--- src/rtl/mem_arbiter_pkg.sv ---
// rtl/mem_arbiter_pkg.sv - shared types and helpers for the memory-port arbiter
// Purpose: FSM state type, port-count ceiling and a width helper used for
//          the round-robin pointer and timeout counter.
package mem_arbiter_pkg;

    typedef enum logic {
        ARB_IDLE = 1'b0,
        ARB_BUSY = 1'b1
    } arb_state_e;

    localparam int MEM_ARB_MAX_PORTS = 8;

    // Bits needed to hold 0..value-1, never less than one so that
    // degenerate sizes still give a legal vector.
    function automatic int clog2_min1(input int value);
        int w;
        w = 1;
        while ((1 << w) < value) begin
            w++;
        end
        return w;
    endfunction

endpackage

--- src/rtl/mem_arbiter_if.sv ---
// rtl/mem_arbiter_if.sv - requester and DRAM-side bundle of the memory-port arbiter
// Purpose: groups every non-clock/reset signal of mem_arbiter.
// Ports (slave = arbiter view):
//   in : mem_en, req_ip, we_ip, addr_ip, wdata_ip, be_ip, mem_rvalid_ip, mem_rdata_ip
//   out: gnt_op, rvalid_op, rdata_op, err_op, busy_op,
//        mem_req_op, mem_we_op, mem_addr_op, mem_wdata_op, mem_be_op
// The master modport is the environment (pipeline stages + DRAM) view.
interface mem_arbiter_if #(
    parameter int NUM_PORTS  = 2,
    parameter int ADDR_WIDTH = 32,
    parameter int DATA_WIDTH = 32
);
    logic                               mem_en;
    logic [NUM_PORTS-1:0]               req_ip;
    logic [NUM_PORTS-1:0]               we_ip;
    logic [NUM_PORTS*ADDR_WIDTH-1:0]    addr_ip;
    logic [NUM_PORTS*DATA_WIDTH-1:0]    wdata_ip;
    logic [NUM_PORTS*DATA_WIDTH/8-1:0]  be_ip;
    logic [NUM_PORTS-1:0]               gnt_op;
    logic [NUM_PORTS-1:0]               rvalid_op;
    logic [DATA_WIDTH-1:0]              rdata_op;
    logic                               err_op;
    logic                               busy_op;
    logic                               mem_req_op;
    logic                               mem_we_op;
    logic [ADDR_WIDTH-1:0]              mem_addr_op;
    logic [DATA_WIDTH-1:0]              mem_wdata_op;
    logic [DATA_WIDTH/8-1:0]            mem_be_op;
    logic                               mem_rvalid_ip;
    logic [DATA_WIDTH-1:0]              mem_rdata_ip;

    modport slave (
        input  mem_en, req_ip, we_ip, addr_ip, wdata_ip, be_ip, mem_rvalid_ip, mem_rdata_ip,
        output gnt_op, rvalid_op, rdata_op, err_op, busy_op,
               mem_req_op, mem_we_op, mem_addr_op, mem_wdata_op, mem_be_op
    );

    modport master (
        output mem_en, req_ip, we_ip, addr_ip, wdata_ip, be_ip, mem_rvalid_ip, mem_rdata_ip,
        input  gnt_op, rvalid_op, rdata_op, err_op, busy_op,
               mem_req_op, mem_we_op, mem_addr_op, mem_wdata_op, mem_be_op
    );
endinterface

--- src/rtl/mem_arbiter_rr_picker.sv ---
// rtl/mem_arbiter_rr_picker.sv - combinational winner selection for mem_arbiter
// Purpose: picks one requester, either lowest index (fixed) or the first set
//          index at or above rr_ptr with wrap-around (round-robin).
// Ports:
//   req_i    in  NUM_PORTS  request vector
//   rr_ptr_i in  PW         round-robin start index (always < NUM_PORTS)
//   fixed_i  in  1          1 = fixed lowest-index priority
//   gnt_o    out NUM_PORTS  one-hot winner
//   idx_o    out PW         binary winner index
//   valid_o  out 1          any request present
module arb_rr_picker #(
    parameter int NUM_PORTS = 2,
    parameter int PW        = 1
) (
    input  logic [NUM_PORTS-1:0] req_i,
    input  logic [PW-1:0]        rr_ptr_i,
    input  logic                 fixed_i,
    output logic [NUM_PORTS-1:0] gnt_o,
    output logic [PW-1:0]        idx_o,
    output logic                 valid_o
);
    always_comb begin : pick
        logic [PW:0] cand;
        gnt_o   = '0;
        idx_o   = '0;
        valid_o = 1'b0;
        cand    = '0;
        for (int i = 0; i < NUM_PORTS; i++) begin
            // One extra bit so ptr+i cannot overflow before the explicit wrap;
            // after the wrap cand < NUM_PORTS, so the low PW bits are exact.
            cand = fixed_i ? (PW+1)'(i) : ({1'b0, rr_ptr_i} + (PW+1)'(i));
            if (cand >= (PW+1)'(NUM_PORTS)) begin
                cand = cand - (PW+1)'(NUM_PORTS);
            end
            if (!valid_o && req_i[cand[PW-1:0]]) begin
                valid_o               = 1'b1;
                gnt_o[cand[PW-1:0]]   = 1'b1;
                idx_o                 = cand[PW-1:0];
            end
        end
    end
endmodule

--- src/rtl/mem_arbiter.sv ---
// rtl/mem_arbiter.sv - N-requester to single DRAM port arbiter, one outstanding transaction
// Purpose: 0-cycle grant in IDLE, waits in BUSY for the DRAM response or a
//          timeout, then routes the response pulse back to the owning port.
// Ports:
//   clock  in  core clock
//   reset  in  synchronous active-high reset
//   bus    mem_arbiter_if.slave (requester handshakes + DRAM port)
module mem_arbiter
    import mem_arbiter_pkg::*;
#(
    parameter int NUM_PORTS      = 2,
    parameter int ADDR_WIDTH     = 32,
    parameter int DATA_WIDTH     = 32,
    parameter int FIXED_PRIORITY = 0,
    parameter int TIMEOUT_CYCLES = 16
) (
    input  logic           clock,
    input  logic           reset,
    mem_arbiter_if.slave   bus
);
    localparam int PW = clog2_min1(NUM_PORTS);
    localparam int CW = clog2_min1(TIMEOUT_CYCLES);
    localparam int BW = DATA_WIDTH / 8;

    arb_state_e     state_q, state_d;
    logic [PW-1:0]  rr_ptr_q, rr_ptr_d;
    logic [PW-1:0]  owner_q, owner_d;
    logic           we_q, we_d;
    logic [CW-1:0]  cnt_q, cnt_d;

    logic [NUM_PORTS-1:0] pick_gnt;
    logic [PW-1:0]        pick_idx;
    logic                 pick_valid;

    logic [NUM_PORTS-1:0]  gnt_c, rvalid_c;
    logic [DATA_WIDTH-1:0] rdata_c, wdata_c;
    logic [ADDR_WIDTH-1:0] addr_c;
    logic [BW-1:0]         be_c;
    logic                  err_c, busy_c, req_c, we_c;

    arb_rr_picker #(
        .NUM_PORTS (NUM_PORTS),
        .PW        (PW)
    ) u_picker (
        .req_i    (bus.req_ip),
        .rr_ptr_i (rr_ptr_q),
        .fixed_i  (FIXED_PRIORITY != 0),
        .gnt_o    (pick_gnt),
        .idx_o    (pick_idx),
        .valid_o  (pick_valid)
    );

    always_comb begin
        state_d  = state_q;
        rr_ptr_d = rr_ptr_q;
        owner_d  = owner_q;
        we_d     = we_q;
        cnt_d    = cnt_q;
        gnt_c    = '0;
        rvalid_c = '0;
        rdata_c  = '0;
        err_c    = 1'b0;
        busy_c   = 1'b0;
        req_c    = 1'b0;
        we_c     = 1'b0;
        addr_c   = '0;
        wdata_c  = '0;
        be_c     = '0;

        if (state_q == ARB_IDLE) begin
            if (bus.mem_en && pick_valid) begin
                gnt_c = pick_gnt;
                req_c = 1'b1;
                for (int i = 0; i < NUM_PORTS; i++) begin
                    if (pick_gnt[i]) begin
                        we_c    = bus.we_ip[i];
                        addr_c  = bus.addr_ip[i*ADDR_WIDTH +: ADDR_WIDTH];
                        wdata_c = bus.wdata_ip[i*DATA_WIDTH +: DATA_WIDTH];
                        be_c    = bus.be_ip[i*BW +: BW];
                    end
                end
                owner_d  = pick_idx;
                we_d     = we_c;
                cnt_d    = '0;
                state_d  = ARB_BUSY;
                rr_ptr_d = (pick_idx == PW'(NUM_PORTS-1)) ? '0 : pick_idx + PW'(1);
            end
        end else begin
            busy_c = 1'b1;
            cnt_d  = cnt_q + CW'(1);
            // A real response beats a timeout landing in the same cycle.
            if (bus.mem_rvalid_ip) begin
                rvalid_c[owner_q] = 1'b1;
                rdata_c           = we_q ? '0 : bus.mem_rdata_ip;
                state_d           = ARB_IDLE;
                cnt_d             = '0;
            end else if (cnt_q == CW'(TIMEOUT_CYCLES-1)) begin
                rvalid_c[owner_q] = 1'b1;
                err_c             = 1'b1;
                state_d           = ARB_IDLE;
                cnt_d             = '0;
            end
        end

        // Outputs are forced quiet during reset so an aborted owner never
        // sees a response and no grant escapes in the reset cycle.
        if (reset) begin
            gnt_c    = '0;
            rvalid_c = '0;
            rdata_c  = '0;
            err_c    = 1'b0;
            busy_c   = 1'b0;
            req_c    = 1'b0;
            we_c     = 1'b0;
            addr_c   = '0;
            wdata_c  = '0;
            be_c     = '0;
        end
    end

    always_ff @(posedge clock) begin
        if (reset) begin
            state_q  <= ARB_IDLE;
            rr_ptr_q <= '0;
            owner_q  <= '0;
            we_q     <= 1'b0;
            cnt_q    <= '0;
        end else begin
            state_q  <= state_d;
            rr_ptr_q <= rr_ptr_d;
            owner_q  <= owner_d;
            we_q     <= we_d;
            cnt_q    <= cnt_d;
        end
    end

    assign bus.gnt_op       = gnt_c;
    assign bus.rvalid_op    = rvalid_c;
    assign bus.rdata_op     = rdata_c;
    assign bus.err_op       = err_c;
    assign bus.busy_op      = busy_c;
    assign bus.mem_req_op   = req_c;
    assign bus.mem_we_op    = we_c;
    assign bus.mem_addr_op  = addr_c;
    assign bus.mem_wdata_op = wdata_c;
    assign bus.mem_be_op    = be_c;

    always_ff @(posedge clock) begin
        if (!reset) begin
            assert (NUM_PORTS >= 2 && NUM_PORTS <= MEM_ARB_MAX_PORTS);
            assert ($onehot0(gnt_c));
            assert ($onehot0(rvalid_c));
            assert (!(state_q == ARB_BUSY && (|gnt_c)));
        end
    end
endmodule

--- src/flat_wrapper.sv ---
// flat-port wrapper written by rule: the top's interface ports become plain ports
module mem_arbiter_flat import mem_arbiter_pkg::*;
#(
    parameter int NUM_PORTS      = 2,
    parameter int ADDR_WIDTH     = 32,
    parameter int DATA_WIDTH     = 32,
    parameter int FIXED_PRIORITY = 0,
    parameter int TIMEOUT_CYCLES = 16
)
  (clock, reset, bus_mem_en, bus_req_ip, bus_we_ip, bus_addr_ip, bus_wdata_ip, bus_be_ip, bus_mem_rvalid_ip, bus_mem_rdata_ip, bus_gnt_op, bus_rvalid_op, bus_rdata_op, bus_err_op, bus_busy_op, bus_mem_req_op, bus_mem_we_op, bus_mem_addr_op, bus_mem_wdata_op, bus_mem_be_op);
  mem_arbiter_if #(.NUM_PORTS(NUM_PORTS), .ADDR_WIDTH(ADDR_WIDTH), .DATA_WIDTH(DATA_WIDTH)) bus_i ();
  input  logic clock;
  input  logic reset;
  input wire logic [$bits(bus_i.mem_en)-1:0] bus_mem_en;
  input wire logic [$bits(bus_i.req_ip)-1:0] bus_req_ip;
  input wire logic [$bits(bus_i.we_ip)-1:0] bus_we_ip;
  input wire logic [$bits(bus_i.addr_ip)-1:0] bus_addr_ip;
  input wire logic [$bits(bus_i.wdata_ip)-1:0] bus_wdata_ip;
  input wire logic [$bits(bus_i.be_ip)-1:0] bus_be_ip;
  input wire logic [$bits(bus_i.mem_rvalid_ip)-1:0] bus_mem_rvalid_ip;
  input wire logic [$bits(bus_i.mem_rdata_ip)-1:0] bus_mem_rdata_ip;
  output wire logic [$bits(bus_i.gnt_op)-1:0] bus_gnt_op;
  output wire logic [$bits(bus_i.rvalid_op)-1:0] bus_rvalid_op;
  output wire logic [$bits(bus_i.rdata_op)-1:0] bus_rdata_op;
  output wire logic [$bits(bus_i.err_op)-1:0] bus_err_op;
  output wire logic [$bits(bus_i.busy_op)-1:0] bus_busy_op;
  output wire logic [$bits(bus_i.mem_req_op)-1:0] bus_mem_req_op;
  output wire logic [$bits(bus_i.mem_we_op)-1:0] bus_mem_we_op;
  output wire logic [$bits(bus_i.mem_addr_op)-1:0] bus_mem_addr_op;
  output wire logic [$bits(bus_i.mem_wdata_op)-1:0] bus_mem_wdata_op;
  output wire logic [$bits(bus_i.mem_be_op)-1:0] bus_mem_be_op;
  assign bus_i.mem_en = bus_mem_en;
  assign bus_i.req_ip = bus_req_ip;
  assign bus_i.we_ip = bus_we_ip;
  assign bus_i.addr_ip = bus_addr_ip;
  assign bus_i.wdata_ip = bus_wdata_ip;
  assign bus_i.be_ip = bus_be_ip;
  assign bus_i.mem_rvalid_ip = bus_mem_rvalid_ip;
  assign bus_i.mem_rdata_ip = bus_mem_rdata_ip;
  assign bus_gnt_op = bus_i.gnt_op;
  assign bus_rvalid_op = bus_i.rvalid_op;
  assign bus_rdata_op = bus_i.rdata_op;
  assign bus_err_op = bus_i.err_op;
  assign bus_busy_op = bus_i.busy_op;
  assign bus_mem_req_op = bus_i.mem_req_op;
  assign bus_mem_we_op = bus_i.mem_we_op;
  assign bus_mem_addr_op = bus_i.mem_addr_op;
  assign bus_mem_wdata_op = bus_i.mem_wdata_op;
  assign bus_mem_be_op = bus_i.mem_be_op;
  mem_arbiter #(.NUM_PORTS(NUM_PORTS), .ADDR_WIDTH(ADDR_WIDTH), .DATA_WIDTH(DATA_WIDTH), .FIXED_PRIORITY(FIXED_PRIORITY), .TIMEOUT_CYCLES(TIMEOUT_CYCLES)) u_core (.clock(clock), .reset(reset), .bus(bus_i));
endmodule
--- config.mk ---
export PLATFORM = ihp-sg13g2
export DESIGN_NAME = mem_arbiter_flat
export DESIGN_NICKNAME = d
export VERILOG_FILES = /design/src/rtl/mem_arbiter_pkg.sv /design/src/rtl/mem_arbiter_if.sv /design/src/rtl/mem_arbiter_rr_picker.sv /design/src/rtl/mem_arbiter.sv /design/src/flat_wrapper.sv
export SDC_FILE = /design/constraint.sdc
export NUM_CORES = 1
export LEC_CHECK = 0
export ABC_AREA = 1
export BUFFER_PORTS_ARGS = -buffer_cell sg13g2_buf_2
export CAP_MARGIN = 30
export CORE_ASPECT_RATIO = 0.5
export CORE_UTILIZATION = 42
export DETAILED_ROUTE_END_ITERATION = 6
export PLACE_DENSITY = 0.95
export RECOVER_POWER = 25
export SYNTH_ARGS = -nofsm -noshare
export SYNTH_HDL_FRONTEND = slang
export SYNTH_SLANG_ARGS = --single-unit
--- constraint.sdc ---
create_clock -name clock -period 1.5 [get_ports clock]
set_input_delay 0.15 -clock clock [delete_from_list [all_inputs] [get_ports clock]]
set_output_delay 0.15 -clock clock [all_outputs]
set_load 0.01 [all_outputs]
==> results of run 1 <==
cell usage in the layout (no fill, tap or decap):
cell type and count:
nor3_2 16, inv_1 41, nand2_1 81, nand2b_1 3
nor2_2 3, nand2_2 1, o21ai_1 2, buf_2 268
and3_1 1, nor3_1 19, buf_1 92, or2_1 1
nor2b_1 4, nor2_1 5, inv_4 1, nand4_1 69
buf_8 4, dfrbpq_1 8, a21oi_1 6, inv_2 1
nand3_1 73, tiehi 8
final timing paths:
kind,from,end,depth (start not counted)
setup / recovery,u_core.state_q,bus_mem_addr_op[4],8
hold / removal,reset,u_core.cnt_q[1],2
setup reg to reg,u_core.rr_ptr_q,u_core.owner_q,6
hold reg to reg,u_core.we_q,u_core.we_q,2
cell families after synthesis:
group | Yosys count | share of synthesized area [%]
other | 1 | 0.174
AND/OR/NAND/NOR | 276 | 62.6
flip-flops | 8 | 9.39
buffers and inverters | 90 | 26.1
AO/OA/AOI/OAI | 8 | 1.74
sequential cells by signal, indices dropped and copies added (netlist names):
signal,flops
u_core.we_q,1
u_core.owner_q,1
u_core.state_q,1
u_core.rr_ptr_q,1
u_core.cnt_q,4
routing by layer:
metal,vias up,track usage [%],part of all wire [%]
Metal1,1974,-,-
Metal2,1638,31.6,55
Metal3,151,15.9,39
Metal4,0,0.127,5.2
Metal5,-,0,0
worst max-delay path, stage by stage (launching register included):
cell	delay, ns
dfrbpq_1	0.20
inv_1	0.06
nand2_2	0.07
nor2_2	0.11
buf_1	0.19
buf_1	0.20
nand3_1	0.12
nand2_1	0.06
buf_2	0.09
final cells by class:
cell class	instances	area, um^2	area share [%]
clock buffers	3	70.8	1.08
inverters	43	241	3.68
multi-input cells	284	2670	40.8
flip-flops and latches	8	392	5.98
tie cells	8	58.1	0.885
repair buffers	361	3120	47.6
per-stage QoR:
step	worst slack [ns]	std cells	hold slack (ns)	power, mW	utilization [%]
finish	0.138	707	0.216	1.01	68.5
detailed placement	0.258	704	0.301	0.804	68.3
floorplan	0.603	390	0.268	0.602	-
CTS	0.156	707	0.216	1.01	69.0
global route	0.0357	707	0.225	1.06	68.5
global placement	0.241	704	0.297	0.790	68.3
power breakdown:
group          switching [mW]  internal, mW
logic                   0.266         0.233
registers             0.00502         0.300
clock network          0.0550         0.147
total                   0.326         0.680
==> impl_metrics.env, run 1 <==
export IMPL_grt_max_degree=9
export IMPL_synth_common_cells="80 x nand2_1, 73 x nand3_1, 69 x nand4_1"
export IMPL_cts_buffers=3
export IMPL_drive_gt1_share_pct=41.6
export IMPL_power_density_nw_per_um2=153
export IMPL_ys_ff_latch=8
export IMPL_dr_pass1_iters=4
export IMPL_die_h_um=105
export IMPL_viasPerCell=5.32
export IMPL_num_rows=18
export IMPL_num_vias=3763
export IMPL_ir_worst_vdd_uv=5030
export IMPL_final_period_utilization_pct=90.8
export IMPL_grt_ovfl_total=0
export IMPL_synth_cells=383
export IMPL_dp_hpwl_um=15700
export IMPL_core_area_um2=9570
export IMPL_drv_fanout=0
export IMPL_clk_pin_slew_ns=0.02
export IMPL_finalSetupTns_ns=0
export IMPL_final_hold_viol_count=0
export IMPL_fin_crit_ns=1.36
export IMPL_die_area_um2=18600
export IMPL_dr_wl_metal4_um=893
export IMPL_cts_root_buffer="buf_8"
export IMPL_synthMostInstantiatedCell="nand2_1"
export IMPL_die_w_um=176
export IMPL_status="finished clean"
export IMPL_synthFlopType="dfrbpq_1"
export IMPL_yosysWarnings=1
export IMPL_drv_slew=0
export IMPL_critPathArrivalTime_ns=1.21
export IMPL_startpoint_type="register"
export IMPL_placed_area_um2=6530
export IMPL_hold_class="input pin to register"
export IMPL_wl_metal2_um=9560
export IMPL_path_class="register to output port"
export IMPL_drc=0
export IMPL_cts_path_max_buffers=2
export IMPL_synth_cell_types=24
export IMPL_cp_required_ns=1.35
export IMPL_drt_iter0_drc=191
export IMPL_antenna_found_initial=0
export IMPL_rsz0062_at_grt="no"
export IMPL_cts_setup_buffers=0
export IMPL_cp_end_kind="output port"
export IMPL_post_synth_cell_area_avg_um2=10.9
export IMPL_finClkSkew_ns=0.000713
export IMPL_insertion_delay_ns=0.12
export IMPL_max_cap_viol_count=0
export IMPL_rrSetupSlack_ns=0.48
export IMPL_wl_per_cell_um=24.4
export IMPL_leakagePower_nw=228
export IMPL_synth_largest_area_cell="nand4_1"
export IMPL_synthesis_area_um2=4170
export IMPL_grt_pass1_vias=3468
export IMPL_ant_nets=0
export IMPL_grt_usage_pct=11.4
export IMPL_wl_um=17300
export IMPL_n_fill_cell=540
export IMPL_ctsHoldBuffers=0
export IMPL_initial_core_util_pct=43.6
export IMPL_syn2layout_area_growth_pct=57.1
export IMPL_setup_violations=0
export IMPL_final_area_um2=6560
export IMPL_gp_congestion=0.594
export IMPL_h_tree_depth=1
export IMPL_worstPathMaxFanout=8
export IMPL_seq_area_frac_synth_pct=9.39
export IMPL_n_tap_cell=0
export IMPL_fmax_ghz=0.734
export IMPL_synth_top_area_share_pct=18.0
export IMPL_final_nets=885
export IMPL_io_pins=284
export IMPL_cts_resized=0
export IMPL_numPortBuffers=283
export IMPL_diodes=0
export IMPL_cts_tree="done"
export IMPL_tightest_slew_ns=0.215
export IMPL_grt_first_pass_wirelength_um=24300
export IMPL_cts_num_sinks=8
export IMPL_metal3_length_um=6820
export IMPL_synth_area_leaders="nand4_1 18%, nand3_1 16%, nand2_1 14%, dfrbpq_1 9.4%, buf_16 7.6%"
export IMPL_max_slew_margin_pct=91.4
Note: power is estimated with default switching activity, not from simulation.
==> inputs of run 2 (changes only) <==
--- a/config.mk
+++ b/config.mk
@@ -10,9 +10,9 @@
 export CAP_MARGIN = 30
 export CORE_ASPECT_RATIO = 0.5
 export CORE_UTILIZATION = 42
+export CTS_CLUSTER_SIZE = 5
 export DETAILED_ROUTE_END_ITERATION = 6
 export PLACE_DENSITY = 0.95
-export RECOVER_POWER = 25
 export SYNTH_ARGS = -nofsm -noshare
 export SYNTH_HDL_FRONTEND = slang
 export SYNTH_SLANG_ARGS = --single-unit
==> run 2 against run 1 <==
Effect of this change:
- sequential share of layout area about the same
- register-to-register slack about the same
- fmax increased by 1.8%
- cell count unchanged
- highest routed layer unchanged
==> impl_metrics.env, run 2 (synthesis results as in run 1) <==
export IMPL_rsz0062_at_grt="no"
export IMPL_max_cap_viol_count=0
export IMPL_cts_setup_buffers=0
export IMPL_critPathArrivalTime_ns=1.19
export IMPL_ctsHoldBuffers=0
export IMPL_cts_root_buffer="buf_8"
export IMPL_power_density_nw_per_um2=153
export IMPL_numPortBuffers=283
export IMPL_dp_hpwl_um=15700
export IMPL_drv_fanout=0
export IMPL_n_fill_cell=526
export IMPL_final_common_cell="buf_2"
export IMPL_dr_pass1_iters=5
export IMPL_finalSetupTns_ns=0
export IMPL_path_class="register to output port"
export IMPL_fin_crit_ns=1.34
export IMPL_finClkSkew_ns=0.000666
export IMPL_antenna_found_initial=0
export IMPL_ant_nets=0
export IMPL_gp_congestion=0.594
export IMPL_num_vias=3779
export IMPL_max_slew_margin_pct=90.9
export IMPL_core_area_um2=9570
export IMPL_num_rows=18
export IMPL_io_pins=284
export IMPL_dp_slack_ns=0.258
export IMPL_drive_gt1_share_pct=44.6
export IMPL_mostFrequentLayoutCells="287 x buf_2, 80 x nand2_1, 73 x nand3_1, 73 x buf_1, 69 x nand4_1"
export IMPL_cts_buffers=3
export IMPL_syn2layout_area_growth_pct=58.2
export IMPL_clk_pin_slew_ns=0.02
export IMPL_finalWorstSetupSlack_ns=0.163
export IMPL_cts_path_max_buffers=2
export IMPL_grt_usage_pct=11.4
export IMPL_final_period_utilization_pct=89.2
export IMPL_final_nets=885
export IMPL_cp_required_ns=1.35
export IMPL_initial_core_util_pct=43.6
export IMPL_worstPathMaxFanout=8
export IMPL_status="finished clean"
export IMPL_largest_register="u_core.cnt_q"
export IMPL_die_h_um=105
export IMPL_drc=0
export IMPL_h_tree_depth=1
export IMPL_die_w_um=176
export IMPL_die_area_um2=18600
export IMPL_insertion_delay_ns=0.12
export IMPL_wl_um=17300
export IMPL_layoutNonFillerInstCount=707
export IMPL_cp_end_kind="output port"
export IMPL_startpoint_type="register"
export IMPL_grt_ovfl_total=0
export IMPL_largest_reg_flops=4
export IMPL_diodes=0
export IMPL_wl_per_cell_um=24.5
export IMPL_viasPerCell=5.35
export IMPL_utilization_pct=69.0
export IMPL_setup_violations=0
export IMPL_cts_num_sinks=8
export IMPL_grt_first_pass_wirelength_um=24300
export IMPL_drt_iter0_drc=186
export IMPL_drv_slew=0
export IMPL_fmax_ghz=0.748
export IMPL_cts_tree="done"
export IMPL_leakagePower_nw=229
export IMPL_cts_resized=0
export IMPL_ir_worst_vdd_uv=5030
export IMPL_hold_class="input pin to register"
export IMPL_n_tap_cell=0
export IMPL_grt_pass1_vias=3468
export IMPL_final_hold_viol_count=0
export IMPL_dp_cells=704
export IMPL_grt_max_degree=9
export IMPL_tightest_slew_ns=0.228
==> run 2: cell types whose count changed in the layout (fill, tap and decap cells not counted) <==
cell,previous run,this run
buf_2,268,287
nor3_1,19,18
nand2_2,1,2
nand2_1,81,80
buf_1,92,73
nor3_2,16,17
==> run 2: per-layer routing <==
layer / vias to the layer above / routed length (um) / GRT usage [%]
Metal5: - / 0 / 0
Metal4: 0 / 836 / 0.127
Metal3: 155 / 6840 / 15.9
Metal2: 1651 / 9660 / 31.6
Metal1: 1973 / - / -
==> run 2: worst max-delay path, cell delays in order (launching register included) <==
cell and delay [ns]:
dfrbpq_1 0.20, nor3_1 0.16, buf_1 0.20, buf_1 0.19
nand4_1 0.14, nand2_1 0.08, buf_2 0.09
==> run 2: area by class of cell <==
type	instances	area, um^2	area share [%]
clock buffer	3	70.8	1.07
inverter	43	241	3.65
multi-input combinational	284	2680	40.6
sequential	8	392	5.94
tie	8	58.1	0.879
timing repair buffer	361	3160	47.8
==> run 2: report_power, final <==
group          switching (mW)  internal (mW)
sequential            0.00505          0.300
clock                  0.0552          0.147
combinational           0.268          0.235
total                   0.328          0.682
==> run 2: final timing paths <==
check                       start              endpoint  slack [ns]  cells after the start
hold / removal              reset       u_core.cnt_q[1]        0.22                      2
hold reg to reg       u_core.we_q           u_core.we_q        0.31                      2
setup / recovery   u_core.state_q  bus_mem_wdata_op[21]        0.16                      6
setup reg to reg  u_core.rr_ptr_q        u_core.owner_q        0.47                      6
==> run 2: stage by stage <==
step	total power, mW	hold WS, ns	cell area (um^2)
after floorplan	0.602	0.268	4220
after detailed placement	0.804	0.301	6530
after CTS	1.01	0.216	6600
after global routing	1.06	0.225	6600
final	1.01	0.219	6600
after global placement	0.790	0.297	6530
==> inputs of run 3 (changes only) <==
--- a/config.mk
+++ b/config.mk
@@ -5,14 +5,14 @@
 export SDC_FILE = /design/constraint.sdc
 export NUM_CORES = 1
 export LEC_CHECK = 0
-export ABC_AREA = 1
 export BUFFER_PORTS_ARGS = -buffer_cell sg13g2_buf_2
 export CAP_MARGIN = 30
 export CORE_ASPECT_RATIO = 0.5
-export CORE_UTILIZATION = 42
+export CORE_UTILIZATION = 36
 export CTS_CLUSTER_SIZE = 5
 export DETAILED_ROUTE_END_ITERATION = 6
 export PLACE_DENSITY = 0.95
 export SYNTH_ARGS = -nofsm -noshare
 export SYNTH_HDL_FRONTEND = slang
 export SYNTH_SLANG_ARGS = --single-unit
+export TNS_END_PERCENT = 1
==> run 3 against run 2 <==
Effect of this change:
- clock-buffer cell count unchanged
- worst hold slack worse by 0.052 ns
- final area down 15%
- critical path type unchanged
- highest routed layer unchanged
==> impl_metrics.env, run 3 <==
export IMPL_worstPathMaxFanout=8
export IMPL_cts_tree="done"
export IMPL_die_area_um2=16700
export IMPL_insertion_delay_ns=0.17
export IMPL_wl_per_cell_um=24.1
export IMPL_synth_largest_area_cell="o21ai_1"
export IMPL_synthMostInstantiatedCell="inv_1"
export IMPL_ir_worst_vdd_uv=6850
export IMPL_finalSetupTns_ns=0
export IMPL_max_slew_margin_pct=90.5
export IMPL_drt_iter0_drc=237
export IMPL_n_tap_cell=0
export IMPL_dr_pass1_iters=4
export IMPL_core_area_um2=7900
export IMPL_power_density_nw_per_um2=147
export IMPL_drc=0
export IMPL_synthesis_area_um2=3100
export IMPL_synth_common_cells="78 x inv_1, 75 x o21ai_1, 61 x nand2_1"
export IMPL_n_fill_cell=445
export IMPL_drv_fanout=0
export IMPL_syn2layout_area_growth_pct=81.6
export IMPL_num_vias=3046
export IMPL_clockPowerShare_pct=15.0
export IMPL_gp_congestion=0.606
export IMPL_register_area_um2=392
export IMPL_post_synth_cell_area_avg_um2=9.66
export IMPL_grt_pass1_vias=2839
export IMPL_power_switching_mw=0.238
export IMPL_antenna_found_initial=0
export IMPL_cts_root_buffer="buf_4"
export IMPL_swShare_pct=28.8
export IMPL_critPathArrivalTime_ns=1.25
export IMPL_synthMuxAreaShare_pct=0
export IMPL_grt_first_pass_wirelength_um=20600
export IMPL_status="finished clean"
export IMPL_synth_comb_area_leader="simple AND/OR/NAND/NOR gates"
export IMPL_leakagePower_nw=181
export IMPL_cts_num_sinks=8
export IMPL_synth_area_leaders="o21ai_1 22%, nand2_1 14%, inv_1 14%, dfrbpq_1 13%, and2_1 10%"
export IMPL_combPwrFrac_pct=47.8
export IMPL_rsz0062_at_grt="no"
export IMPL_finClkSkew_ns=0.00559
export IMPL_drv_slew=0
export IMPL_yosysWarnings=1
export IMPL_drive_gt1_share_pct=50.2
export IMPL_clk_pin_slew_ns=0.04
export IMPL_fmax_ghz=0.716
export IMPL_cp_required_ns=1.35
export IMPL_synthFlopType="dfrbpq_1"
export IMPL_synth_cells=321
export IMPL_io_pins=284
export IMPL_startpoint_type="register"
export IMPL_mostFrequentLayoutCells="295 x buf_2, 78 x inv_1, 75 x o21ai_1, 61 x nand2_1, 35 x and2_1"
export IMPL_largest_reg_flops=4
export IMPL_diodes=0
export IMPL_setup_violations=0
export IMPL_multiInputGateArea_um2=1900
export IMPL_cts_setup_buffers=0
export IMPL_die_h_um=101
export IMPL_initial_core_util_pct=39.3
export IMPL_die_w_um=166
export IMPL_seq_area_frac_synth_pct=12.6
export IMPL_final_common_cell="buf_2"
export IMPL_seqPwrFrac_pct=37.2
export IMPL_utilization_pct=71.3
export IMPL_numPortBuffers=283
export IMPL_viasPerCell=4.87
export IMPL_grt_max_degree=9
export IMPL_num_rows=16
export IMPL_final_nets=803
export IMPL_final_area_um2=5630
export IMPL_synth_cell_types=27
export IMPL_path_class="register to output port"
export IMPL_wl_um=15000
export IMPL_h_tree_depth=1
export IMPL_p_int_mw=0.587
export IMPL_synth_compound_area_share_pct=25.0
export IMPL_largest_register="u_core.cnt_q"
export IMPL_placed_area_um2=5580
export IMPL_ys_ff_latch=8
export IMPL_grt_ovfl_total=0
export IMPL_dp_hpwl_um=13800
export IMPL_yosys_area_share_simple_pct=36.2
export IMPL_cts_path_max_buffers=2
export IMPL_ant_nets=0
export IMPL_synth_xor_area_share_pct=0
export IMPL_hold_class="input pin to register"
export IMPL_ctsHoldBuffers=0
export IMPL_synth_top_area_share_pct=21.9
export IMPL_tightest_slew_ns=0.239
export IMPL_holdWs_ns=0.167
export IMPL_cp_end_kind="output port"
export IMPL_cts_buffers=3
export IMPL_fin_crit_ns=1.40
export IMPL_final_hold_viol_count=0
export IMPL_final_period_utilization_pct=93.2
export IMPL_cts_resized=0
export IMPL_grt_usage_pct=11.0
export IMPL_max_cap_viol_count=0
-- run 3: cell types whose count changed after synthesis, moves of 19 or more --
cell     before  now
and2_1        0   35
inv_1        41   78
nand2_1      80   61
nand3_1      73    1
nand4_1      69    3
o21ai_1       2   75
-- run 3: path summary, 6_finish.rpt --
| kind | slack [ns] | start | endpoint | depth (start not counted) |
|---|---|---|---|---|
| setup / recovery | 0.10 | u_core.rr_ptr_q | bus_mem_addr_op[28] | 7 |
| hold / removal | 0.17 | reset | u_core.owner_q | 2 |
| setup reg to reg | 0.65 | u_core.state_q | u_core.cnt_q[2] | 4 |
| hold reg to reg | 0.33 | u_core.owner_q | u_core.owner_q | 2 |
-- run 3: worst max-delay path, stage by stage (launching register included) --
cell and delay [ns]:
dfrbpq_1 0.20, a21oi_2 0.08, nand4_1 0.16, buf_4 0.14, buf_2 0.11, buf_1 0.15, o21ai_1 0.13, buf_2 0.12
-- run 3: layout make-up --
type | count | area share, %
Tie cell | 8 | 1.03
Timing Repair Buffer | 313 | 50.0
Multi-Input combinational cell | 215 | 33.7
Inverter | 78 | 7.54
Sequential cell | 8 | 6.96
Clock buffer | 3 | 0.773
-- run 3: cells by family (layout without fill, tap and decap cells) --
logic type,Yosys count,count (layout)
buf+inv,97,394
compound gates,84,84
simple gates,131,131
flops,8,8
other cells,1,8
-- run 3: power by group through the flow --
stage	Sequential, mW	Combinational (mW)	Clock (mW)
6_report	0.307	0.395	0.124
5_1_grt	0.308	0.429	0.136
4_1_cts	0.307	0.392	0.124
3_5_place_dp	0.310	0.391	0
3_3_place_gp	0.310	0.381	0
2_1_floorplan	0.308	0.156	0
-- run 3: per-stage QoR --
stage | power [mW] | cells | setup slack [ns]
floorplan | 0.464 | 328 | 0.506
global placement | 0.691 | 622 | 0.264
detailed placement | 0.701 | 622 | 0.211
CTS | 0.824 | 625 | 0.0563
global route | 0.873 | 625 | 0.000839
finish | 0.826 | 625 | 0.102
-- run 3: metal layers --
metal   track usage (%)  wire length, um
Metal5                0                0
Metal4                0              413
Metal3             14.7             5330
Metal2             32.2             9300
